### src/rtl/seg_disp_pkg.sv
// Shared constants and types for the multiplexed 7-segment display path.
// Anode and decimal-point lines are active-low, so their idle level is 1.
package seg_disp_pkg;

   localparam int unsigned SEG_DIGIT_W   = 4;
   localparam logic        AN_OFF        = 1'b1;
   localparam logic        DP_OFF        = 1'b1;
   localparam int unsigned SCAN_DIV_DEF  = 50000;
   localparam int unsigned BLANK_CYC_DEF = 16;

   typedef logic [SEG_DIGIT_W-1:0] seg_digit_t;

endpackage

### src/rtl/scan_tick_gen.sv
// Per-digit slot divider: counts 0..SCAN_DIV-1 while running and flags
// the slot start, slot end and the anti-ghosting blank window.
import seg_disp_pkg::*;

module scan_tick_gen #(
   parameter int unsigned SCAN_DIV  = SCAN_DIV_DEF,
   parameter int unsigned BLANK_CYC = BLANK_CYC_DEF
) (
   input  logic clk,
   input  logic clear,
   input  logic run,
   output logic slot_start,
   output logic slot_end,
   output logic blank
);

   localparam int unsigned CNT_W = $clog2(SCAN_DIV);

   logic [CNT_W-1:0] cnt_q;
   logic [CNT_W-1:0] cnt_d;

   // NOTE: every always_comb output gets a default first so no latch is inferred.
   always_comb begin
      cnt_d = cnt_q;
      if (clear) begin
         cnt_d = '0;
      end else if (run) begin
         cnt_d = slot_end ? '0 : cnt_q + CNT_W'(1);
      end
   end

   // NOTE: sequential state uses non-blocking assignments only.
   always_ff @(posedge clk) begin
      cnt_q <= cnt_d;
   end

   assign slot_start = (cnt_q == '0);
   assign slot_end   = (cnt_q == CNT_W'(SCAN_DIV - 1));
   assign blank      = (32'(cnt_q) < BLANK_CYC);

endmodule

### src/rtl/seven_seg_scan.sv
// Time-multiplexed common-anode display scanner: frame snapshot, digit
// stepping, leading-zero suppression and registered anode/dp/value outputs.
import seg_disp_pkg::*;

module seven_seg_scan #(
   parameter int unsigned NUM_DIGITS = 4,
   parameter int unsigned SCAN_DIV   = SCAN_DIV_DEF,
   parameter int unsigned BLANK_CYC  = BLANK_CYC_DEF
) (
   input  logic                              clk,
   input  logic                              rst,
   input  logic                              enable,
   input  logic [SEG_DIGIT_W*NUM_DIGITS-1:0] digits,
   input  logic [NUM_DIGITS-1:0]             dp_mask,
   input  logic                              lz_en,
   output seg_digit_t                        val,
   output logic                              dp_n,
   output logic [NUM_DIGITS-1:0]             an_n,
   output logic                              frame_tick
);

   localparam int unsigned IDX_W = (NUM_DIGITS > 1) ? $clog2(NUM_DIGITS) : 1;

   localparam logic [0:0] ST_IDLE = 1'b0;
   localparam logic [0:0] ST_RUN  = 1'b1;

   logic [0:0] state_q, state_d;
   logic       run_q;
   logic       tick_clear;
   logic       slot_start, slot_end, blank;

   logic [IDX_W-1:0]                idx_q, idx_d;
   logic [SEG_DIGIT_W*NUM_DIGITS-1:0] snap_dig_q, cur_dig;
   logic [NUM_DIGITS-1:0]           snap_dp_q, cur_dp;
   logic                            snap_load;
   logic [NUM_DIGITS-1:0]           supp;
   logic                            tail_zero;
   seg_digit_t                      cur_val;
   logic                            drive;

   seg_digit_t            val_d;
   logic                  dp_n_d;
   logic [NUM_DIGITS-1:0] an_n_d;
   logic                  frame_tick_d;

   assign run_q      = (state_q == ST_RUN);
   assign state_d    = enable ? ST_RUN : ST_IDLE;
   assign tick_clear = rst | ~enable;

   scan_tick_gen #(
      .SCAN_DIV  (SCAN_DIV),
      .BLANK_CYC (BLANK_CYC)
   ) u_tick (
      .clk        (clk),
      .clear      (tick_clear),
      .run        (run_q),
      .slot_start (slot_start),
      .slot_end   (slot_end),
      .blank      (blank)
   );

   always_comb begin
      idx_d = idx_q;
      if (tick_clear) begin
         idx_d = '0;
      end else if (run_q && slot_end) begin
         idx_d = (idx_q == IDX_W'(NUM_DIGITS - 1)) ? '0 : idx_q + IDX_W'(1);
      end
   end

   // The loading cycle already displays the freshly captured frame.
   assign snap_load = run_q && slot_start && (idx_q == '0);
   assign cur_dig   = snap_load ? digits  : snap_dig_q;
   assign cur_dp    = snap_load ? dp_mask : snap_dp_q;

   always_comb begin
      supp      = '0;
      tail_zero = lz_en;
      for (int i = NUM_DIGITS - 1; i >= 1; i--) begin
         tail_zero = tail_zero && (cur_dig[i*SEG_DIGIT_W +: SEG_DIGIT_W] == '0) && !cur_dp[i];
         supp[i]   = tail_zero;
      end
   end

   assign cur_val = cur_dig[int'(idx_q)*SEG_DIGIT_W +: SEG_DIGIT_W];
   assign drive   = run_q && !blank && !supp[idx_q];

   always_comb begin
      an_n_d = {NUM_DIGITS{AN_OFF}};
      if (drive) begin
         an_n_d[idx_q] = ~AN_OFF;
      end
      val_d        = run_q ? cur_val : '0;
      dp_n_d       = drive ? ~cur_dp[idx_q] : DP_OFF;
      frame_tick_d = snap_load;
   end

   always_ff @(posedge clk) begin
      if (rst) begin
         state_q    <= ST_IDLE;
         idx_q      <= '0;
         snap_dig_q <= '0;
         snap_dp_q  <= '0;
         val        <= '0;
         dp_n       <= DP_OFF;
         an_n       <= {NUM_DIGITS{AN_OFF}};
         frame_tick <= 1'b0;
      end else begin
         state_q    <= state_d;
         idx_q      <= idx_d;
         snap_dig_q <= cur_dig;
         snap_dp_q  <= cur_dp;
         val        <= val_d;
         dp_n       <= dp_n_d;
         an_n       <= an_n_d;
         frame_tick <= frame_tick_d;
      end
   end

endmodule

### config.mk
export PLATFORM = ihp-sg13g2
export DESIGN_NAME = seven_seg_scan
export DESIGN_NICKNAME = d
export VERILOG_FILES = /design/src/rtl/seg_disp_pkg.sv /design/src/rtl/scan_tick_gen.sv /design/src/rtl/seven_seg_scan.sv
export SDC_FILE = /design/constraint.sdc
export NUM_CORES = 1
export LEC_CHECK = 0
export ABC_AREA = 1
export BUFFER_PORTS_ARGS = -buffer_cell sg13g2_buf_4
export CORE_ASPECT_RATIO = 0.7
export CORE_MARGIN = 20
export CORE_UTILIZATION = 61
export CTS_CLUSTER_DIAMETER = 80
export CTS_CLUSTER_SIZE = 7
export DETAILED_ROUTE_END_ITERATION = 10
export PLACE_DENSITY = 0.86
export SKIP_LAST_GASP = 1
export SLEW_MARGIN = 40
export SYNTH_ARGS = -nofsm -noshare
export SYNTH_HDL_FRONTEND = slang
export SYNTH_SLANG_ARGS = --single-unit
### constraint.sdc
create_clock -name clk -period 3.25 [get_ports clk]
set_input_delay 0.65 -clock clk [delete_from_list [all_inputs] [get_ports clk]]
set_output_delay 0.65 -clock clk [all_outputs]
set_load 0.02 [all_outputs]
==> impl_results.md, run 1 <==
- Clock Sinks: 49
- Worst vdd ir: 4.049 mV
- Die height: 110.7 um
- Metal2 WL: 3464 um
- Clock Latency Late Sink: 0.23 ns
- GR Util Metal2: 0.1504
- Mean Syn Cell Area: 14.96 um^2
- Final wirelength: 7397 um
- Area grow syn2layout: 22.63%
- Dpl cell area: 0.005171 mm^2
- FF-to-FF Start: idx_q[0]
- Mux share of post-synthesis cell area: 0
- Max-fanout violation count: 0
- Detail Route Antenna Nets: 0
- Share of layout cells above drive strength 1: 0.1311
- Fin. max-slew vios: 0
- Post-synthesis simple-gate area fraction: 0.3371
- Nature of the critical path endpoint: flop
- Longest Clk Path Bufs: 2
- Endpoints failing hold: 0
- Clock share of power: 0.207
- PD cells: 215.3 mW/mm^2
- Post-synthesis xor/xnor area fraction: 0
- ANT cells: 0
- Io pins: 34
- Slew Limit Headroom: 0.9092
- Worst Hold Class: flop to flop
- Post-Syn Instances: 291
- Setup total negative slack: 0 ns
- Setup-failing EPs final: 0
- Largest cells by area after synthesis: dfrbpq_1 (55%), nor2_1 (11%), nand2_1 (6.3%)
- Post-DP HPWL: 5984 um
- Compound-Gate Fraction of Synth Area: 0.05542
- Hold Path End: u_tick.cnt_q[10]
- Post_cts resized: 0
- Largest family of logic cells by synthesized area: simple AND/OR/NAND/NOR gates
- Largest net degree at the start of global routing: 9
- Die area: 0.01561 mm^2
- Mapped Area: 0.004355 mm^2
- First-pass GRT wire length: 12200 um
- GR Util All Layers: 0.06933
- Final Instance Area: 0.005340 mm^2
- Status: finished clean
- DR pass1 iterations: 4
- MaxCap Viol Count: 0
- Switching share of power: 0.1556
- GR Util Metal4: 0.0008969
- CTS clk-pin slew, worst paths: 0.05 ns
- Drt via density: 5.057
- Worst EP arrival: 1.85 ns
- Final period util: 0.5404
- Metal3 wire len: 3737 um
- Rows: 17
- Worst-Margin Slew: 0.2276 ns
- CP max FO: 6
- CTS H-tree lvls: 3
- Clock Skews: 0.006242 ns
- Comb power frac: 0.071
- R2R setup slack: 1.49 ns
- FF-to-FF path depth: 10
- Total grt overflow: 0
- Worst reg2reg path endpoint: an_n[0]
- Fillers: 261
- Hold_sp: u_tick.cnt_q[10]
- Root buffer cell: buf_4
- Synth warnings: 1
- Ys flop type: dfrbpq_1
- Part of the power in registers: 0.721
- Core Region: 0.006477 mm^2
- # Post-CTS Setup Buffers: 0
- Die width: 141.0 um
- TritonCTS buffer count: 9
- CTS tree: done
- NetSw: 0.0001790 W
- Unrepaired setup endpoints after global routing: no
- Hold Path Stages: 2
- Metal3 GRT Util: 0.1282
- Period minus WS final: 1.756 ns
- CP required: 3.35 ns
- DRC Markers: 0
- Crit path launch type: flop
- P_leak: 101.5 nW
- Tap cell count: 0
- Starting Density: 0.6723
- Internal Power: 0.0009708 W
- RD Place Congestion: 0.4899
- IO buf count: 33
- WS Path Type: flop to flop
- Nets: 408
- Synth cell types: 23
- Most Used Layer, Global Route: Metal2
- Leading area contributor after synthesis: dfrbpq_1
- Initial antenna violation count: 0
- #FFs+latches synth: 49
- DRT iter0 DRCs: 82
- Number of global-route vias before repair: 2068
- Metal4 wire len: 149 um
- Hold-fix buffers at CTS: 0
- Register area share after synthesis: 0.5512
- Vias: 1967
- Area fraction of the dominant cell type after synthesis: 0.5512
- FMAX: 569.3 MHz
- Post-DR wirelength/cell: 19.02 um
-- worst max-delay path by stage --
stage               startpoint       to  cells after the start
global placement      idx_q[0]  an_n[0]                     13
CTS                   idx_q[0]  an_n[0]                     13
detailed placement    idx_q[0]  an_n[0]                     13
global route          idx_q[0]  an_n[2]                     10
floorplan           dp_mask[2]  an_n[0]                      9
finish                idx_q[0]  an_n[0]                     10
-- layout make-up --
cell class              count  area (um^2)  share of cell area
flip-flops and latches     49         2400              0.4495
multi-input cells         204         1709              0.3201
inverters                  30        168.7             0.03160
tie cells                  49        355.6             0.06660
clock buffers               9        130.6             0.02446
clock inverters             7        38.10            0.007136
repair buffers             41        537.1              0.1006
-- logic make-up after synthesis --
logic type             after synthesis
AND/OR/NAND/NOR                    178
flip-flops                          49
buffers and inverters               37
AO/OA/AOI/OAI                       26
other                                1
-- power by group through the flow --
stage | clock network [W] | registers, W | logic, W
after floorplan | 0 | 0.000840 | 0.0000511
after global placement | 0 | 0.000840 | 0.0000792
after detailed placement | 0 | 0.000840 | 0.0000804
after CTS | 0.000244 | 0.000829 | 0.0000809
after global routing | 0.000261 | 0.000829 | 0.0000926
final | 0.000238 | 0.000829 | 0.0000821
-- per-stage QoR --
| step | total power, W | util | hold WS (ns) | worst slack [ns] | std cells |
|---|---|---|---|---|---|
| 5_1_grt | 0.001182 | 0.8244 | 0.3400 | 1.287 | 389 |
| 4_1_cts | 0.001154 | 0.8244 | 0.3168 | 1.492 | 389 |
| 2_1_floorplan | 0.0008914 | - | 0.2812 | 1.886 | 339 |
| 3_5_place_dp | 0.0009206 | 0.7983 | 0.3035 | 1.509 | 373 |
| 3_3_place_gp | 0.0009192 | 0.7983 | 0.3013 | 1.547 | 373 |
| 6_report | 0.001150 | 0.8244 | 0.3166 | 1.494 | 389 |
-- layout by cell type, fill, tap and decap left out --
cell      count
nor2_1       65
nand2_1      38
nand2b_1     22
nand4_1       4
nor3_1       14
nand2_2       1
a21oi_1       8
nor2b_2       1
inv_4         1
buf_1         8
nand3_1      12
buf_4        42
nor2_2        4
inv_1        36
o21ai_1      17
nor3_2        2
dfrbpq_1     49
nor4_1        3
tiehi        49
and2_1        6
a221oi_1      1
nor2b_1       6
-- synthesized netlist by cell type, drive strengths merged (3+ instances only) --
| cell type | number |
|---|---|
| a21oi | 8 |
| and2 | 6 |
| buf | 7 |
| dfrbpq | 49 |
| inv | 30 |
| nand2 | 39 |
| nand2b | 22 |
| nand3 | 12 |
| nand4 | 4 |
| nor2 | 69 |
| nor2b | 7 |
| nor3 | 16 |
| nor4 | 3 |
| o21ai | 17 |
-- critical path, cell delays in order, from the launching register on --
cell and delay, ns:
dfrbpq_1 0.22, nor2_2 0.12, nand2_1 0.09, nor2_2 0.09
nand3_1 0.20, buf_1 0.16, o21ai_1 0.21, nand2_1 0.10
nor3_1 0.14, nand3_1 0.22, nand3_1 0.07
-- per-layer routing --
metal / up-vias / share of wire
Metal3: 37 / 0.51
Metal4: 4 / 0.020
Metal5: - / 0.0062
Metal1: 1099 / -
Metal2: 827 / 0.47
-- sequential cells by signal, summed over array words and instances (netlist names) --
signal,flops
snap_dig_q,16
run_q,1
frame_tick,1
dp_n,1
val,4
an_n,4
u_tick.cnt_q,16
snap_dp_q,4
idx_q,2
(Power assumes the default switching activity.)
==> run 2: changes to the inputs <==
--- a/config.mk
+++ b/config.mk
@@ -9,11 +9,11 @@
 export BUFFER_PORTS_ARGS = -buffer_cell sg13g2_buf_4
 export CORE_ASPECT_RATIO = 0.7
 export CORE_MARGIN = 20
-export CORE_UTILIZATION = 61
+export CORE_UTILIZATION = 51
 export CTS_CLUSTER_DIAMETER = 80
 export CTS_CLUSTER_SIZE = 7
 export DETAILED_ROUTE_END_ITERATION = 10
-export PLACE_DENSITY = 0.86
+export PLACE_DENSITY = 0.77
 export SKIP_LAST_GASP = 1
 export SLEW_MARGIN = 40
 export SYNTH_ARGS = -nofsm -noshare
==> constraint.sdc (replaced) <==
create_clock -name clk -period 1.5 [get_ports clk]
set_input_delay 0.3 -clock clk [delete_from_list [all_inputs] [get_ports clk]]
set_output_delay 0.3 -clock clk [all_outputs]
set_load 0.02 [all_outputs]
==> impl_results.md, run 2 (synthesis gave the netlist of run 1 again) <==
- CP bufs+invs: 3
- Die area: 0.01765 mm^2
- Unrepaired setup endpoints after global routing: yes
- GR Util All Layers: 0.06478
- Dpl cell area: 0.005365 mm^2
- Biggest regs: snap_dig_q: 16 flops, u_tick.cnt_q: 16 flops
- Switching share of power: 0.1605
- Max-fanout violation count: 0
- Nature of the critical path endpoint: flop
- Final period util: 0.9721
- CTS H-tree lvls: 3
- Rows: 19
- Final Instance Area: 0.005817 mm^2
- Total grt overflow: 0
- Period minus WS final: 1.458 ns
- Cell mode on critical path: nand3_1
- ANT cells: 0
- Endpoints failing hold: 0
- Comb power frac: 0.086
- First-pass GRT wire length: 12840 um
- CP max FO: 5
- NetSw: 0.0004070 W
- Crit path cell chain: nor2_2 -> nand2_2 -> nor2_2 -> nand3_1 -> buf_2 -> buf_8 -> o21ai_1 -> nand2_1 -> nor3_2 -> nand3_1 -> buf_4 -> nand3_1
- Post-DP HPWL: 6531 um
- Share of layout cells above drive strength 1: 0.1899
- Initial antenna violation count: 0
- Worst Hold Class: primary input to flop
- Crit-path slowest cell: dfrbpq_1
- Fin. max-slew vios: 0
- Nets: 456
- Clock share of power: 0.205
- WS Path Type: flop to flop
- MaxCap Viol Count: 0
- Io pins: 34
- Clock Skews: 0.005806 ns
- Worst path top cell family by delay: simple AND/OR/NAND/NOR gates
- Core Region: 0.007894 mm^2
- FMAX: 685.8 MHz
- Most frequent cells in the layout: nor2_1 (58), tiehi (49), buf_1 (48)
- Crit path launch type: flop
- PD cells: 436.0 mW/mm^2
- Setup-failing EPs final: 0
- Internal Power: 0.002129 W
- Clock Sinks: 49
- Detail Route Antenna Nets: 0
- DRT iter0 DRCs: 110
- Tap cell count: 0
- Root buffer cell: buf_4
- Fillers: 380
- TritonCTS buffer count: 9
- Part of the power in registers: 0.709
- Slew Limit Headroom: 0.9115
- IO buf count: 33
- Status: finished clean
- Post-DR wirelength/cell: 19.13 um
- DRC Markers: 0
- Fin util: 0.7368
- Starting Density: 0.5516
- Vias: 2160
- Hold-fix buffers at CTS: 0
- Largest net degree at the start of global routing: 9
- Clock Latency Late Sink: 0.23 ns
- CTS tree: done
- Number of global-route vias before repair: 2184
- P_leak: 160.5 nW
- RD Place Congestion: 0.4846
- CP required: 1.60 ns
- Worst-Margin Slew: 0.2220 ns
- Drt via density: 4.943
- Commonest non-fill, non-tap cell in the layout: nor2_1
- Die height: 117.3 um
- Worst vdd ir: 5.415 mV
- Die width: 150.4 um
- DR pass1 iterations: 4
- Area grow syn2layout: 33.58%
- Final wirelength: 8360 um
- CTS clk-pin slew, worst paths: 0.05 ns
- Longest Clk Path Bufs: 2
- Worst EP arrival: 1.56 ns
- CP max stage delay: 0.20 ns
## run 2: changes by cell type in the layout (fill, tap and decap cells not counted), moves of 3 or more
cell / change
buf_1: +40
dfrbpq_1: -10
dfrbpq_2: +10
nor2_1: -7
nor2_2: +7
buf_2: +5
nor2b_1: -3
nor2b_2: +3
## run 2: worst reg2reg max path, stage delays in order (launching register included)
cell and delay [ns]:
dfrbpq_1 0.20, nor2_2 0.07, nand2_2 0.06, nor2_2 0.09, nand3_1 0.12, buf_2 0.13, buf_8 0.09, o21ai_1 0.12
nand2_1 0.09, nor3_2 0.11, nand3_1 0.10, buf_4 0.11, nand3_1 0.04
## run 2: final timing paths
path / from / to / slack [ns] / depth (start not counted)
max: u_tick.cnt_q[5] / an_n[2] / 0.04 / 12
min: rst / snap_dig_q[15] / 0.22 / 2
max reg2reg: u_tick.cnt_q[5] / an_n[2] / 0.04 / 12
min reg2reg: u_tick.cnt_q[10] / u_tick.cnt_q[10] / 0.31 / 2
## run 2: what timing repair did
item | in CTS | in global routing
setup endpoints to repair | 5 | 9
pin swaps | 1 | 15
setup buffers | 3 | 19
endpoints found under the hold margin | 0 | 0
resized for setup | 2 | 28
## run 2: power by group through the flow
stage          Sequential (W)  Combinational (W)  Clock [W]
2_1_floorplan         0.00182           0.000111          0
3_3_place_gp          0.00182           0.000190          0
3_5_place_dp          0.00182           0.000193          0
4_1_cts               0.00180           0.000197   0.000539
5_1_grt               0.00180           0.000242   0.000580
6_report              0.00180           0.000218   0.000519
## run 2: stage by stage
step	cells	hold slack, ns	total power [W]	setup TNS, ns	setup WS (ns)
after floorplan	339	0.2812	0.001931	0	0.1832
after global placement	399	0.3005	0.002010	-0.01673	-0.004959
after detailed placement	399	0.3066	0.002014	-0.2993	-0.07105
after CTS	418	0.2140	0.002532	0	0.001381
after global routing	437	0.2077	0.002619	-0.6831	-0.08239
final	437	0.2250	0.002536	0	0.04179
## run 2: per-layer routing
metal   routed length (um)  vias to the layer above  global-route usage
Metal5                  76                        -                   0
Metal4                 193                        4                   0
Metal3                4036                       34              0.1185
Metal2                4054                      927              0.1425
Metal1                   -                     1195                   -
## run 2: cell type report
| cell class | instances | area (um^2) | share of cell area |
|---|---|---|---|
| timing repair buffer | 89 | 934.4 | 0.1606 |
| sequential | 49 | 2419 | 0.4158 |
| clock inverter | 7 | 38.10 | 0.006550 |
| tie | 49 | 355.6 | 0.06114 |
| inverter | 30 | 168.7 | 0.02901 |
| clock buffer | 9 | 130.6 | 0.02246 |
| multi-input combinational | 204 | 1771 | 0.3044 |
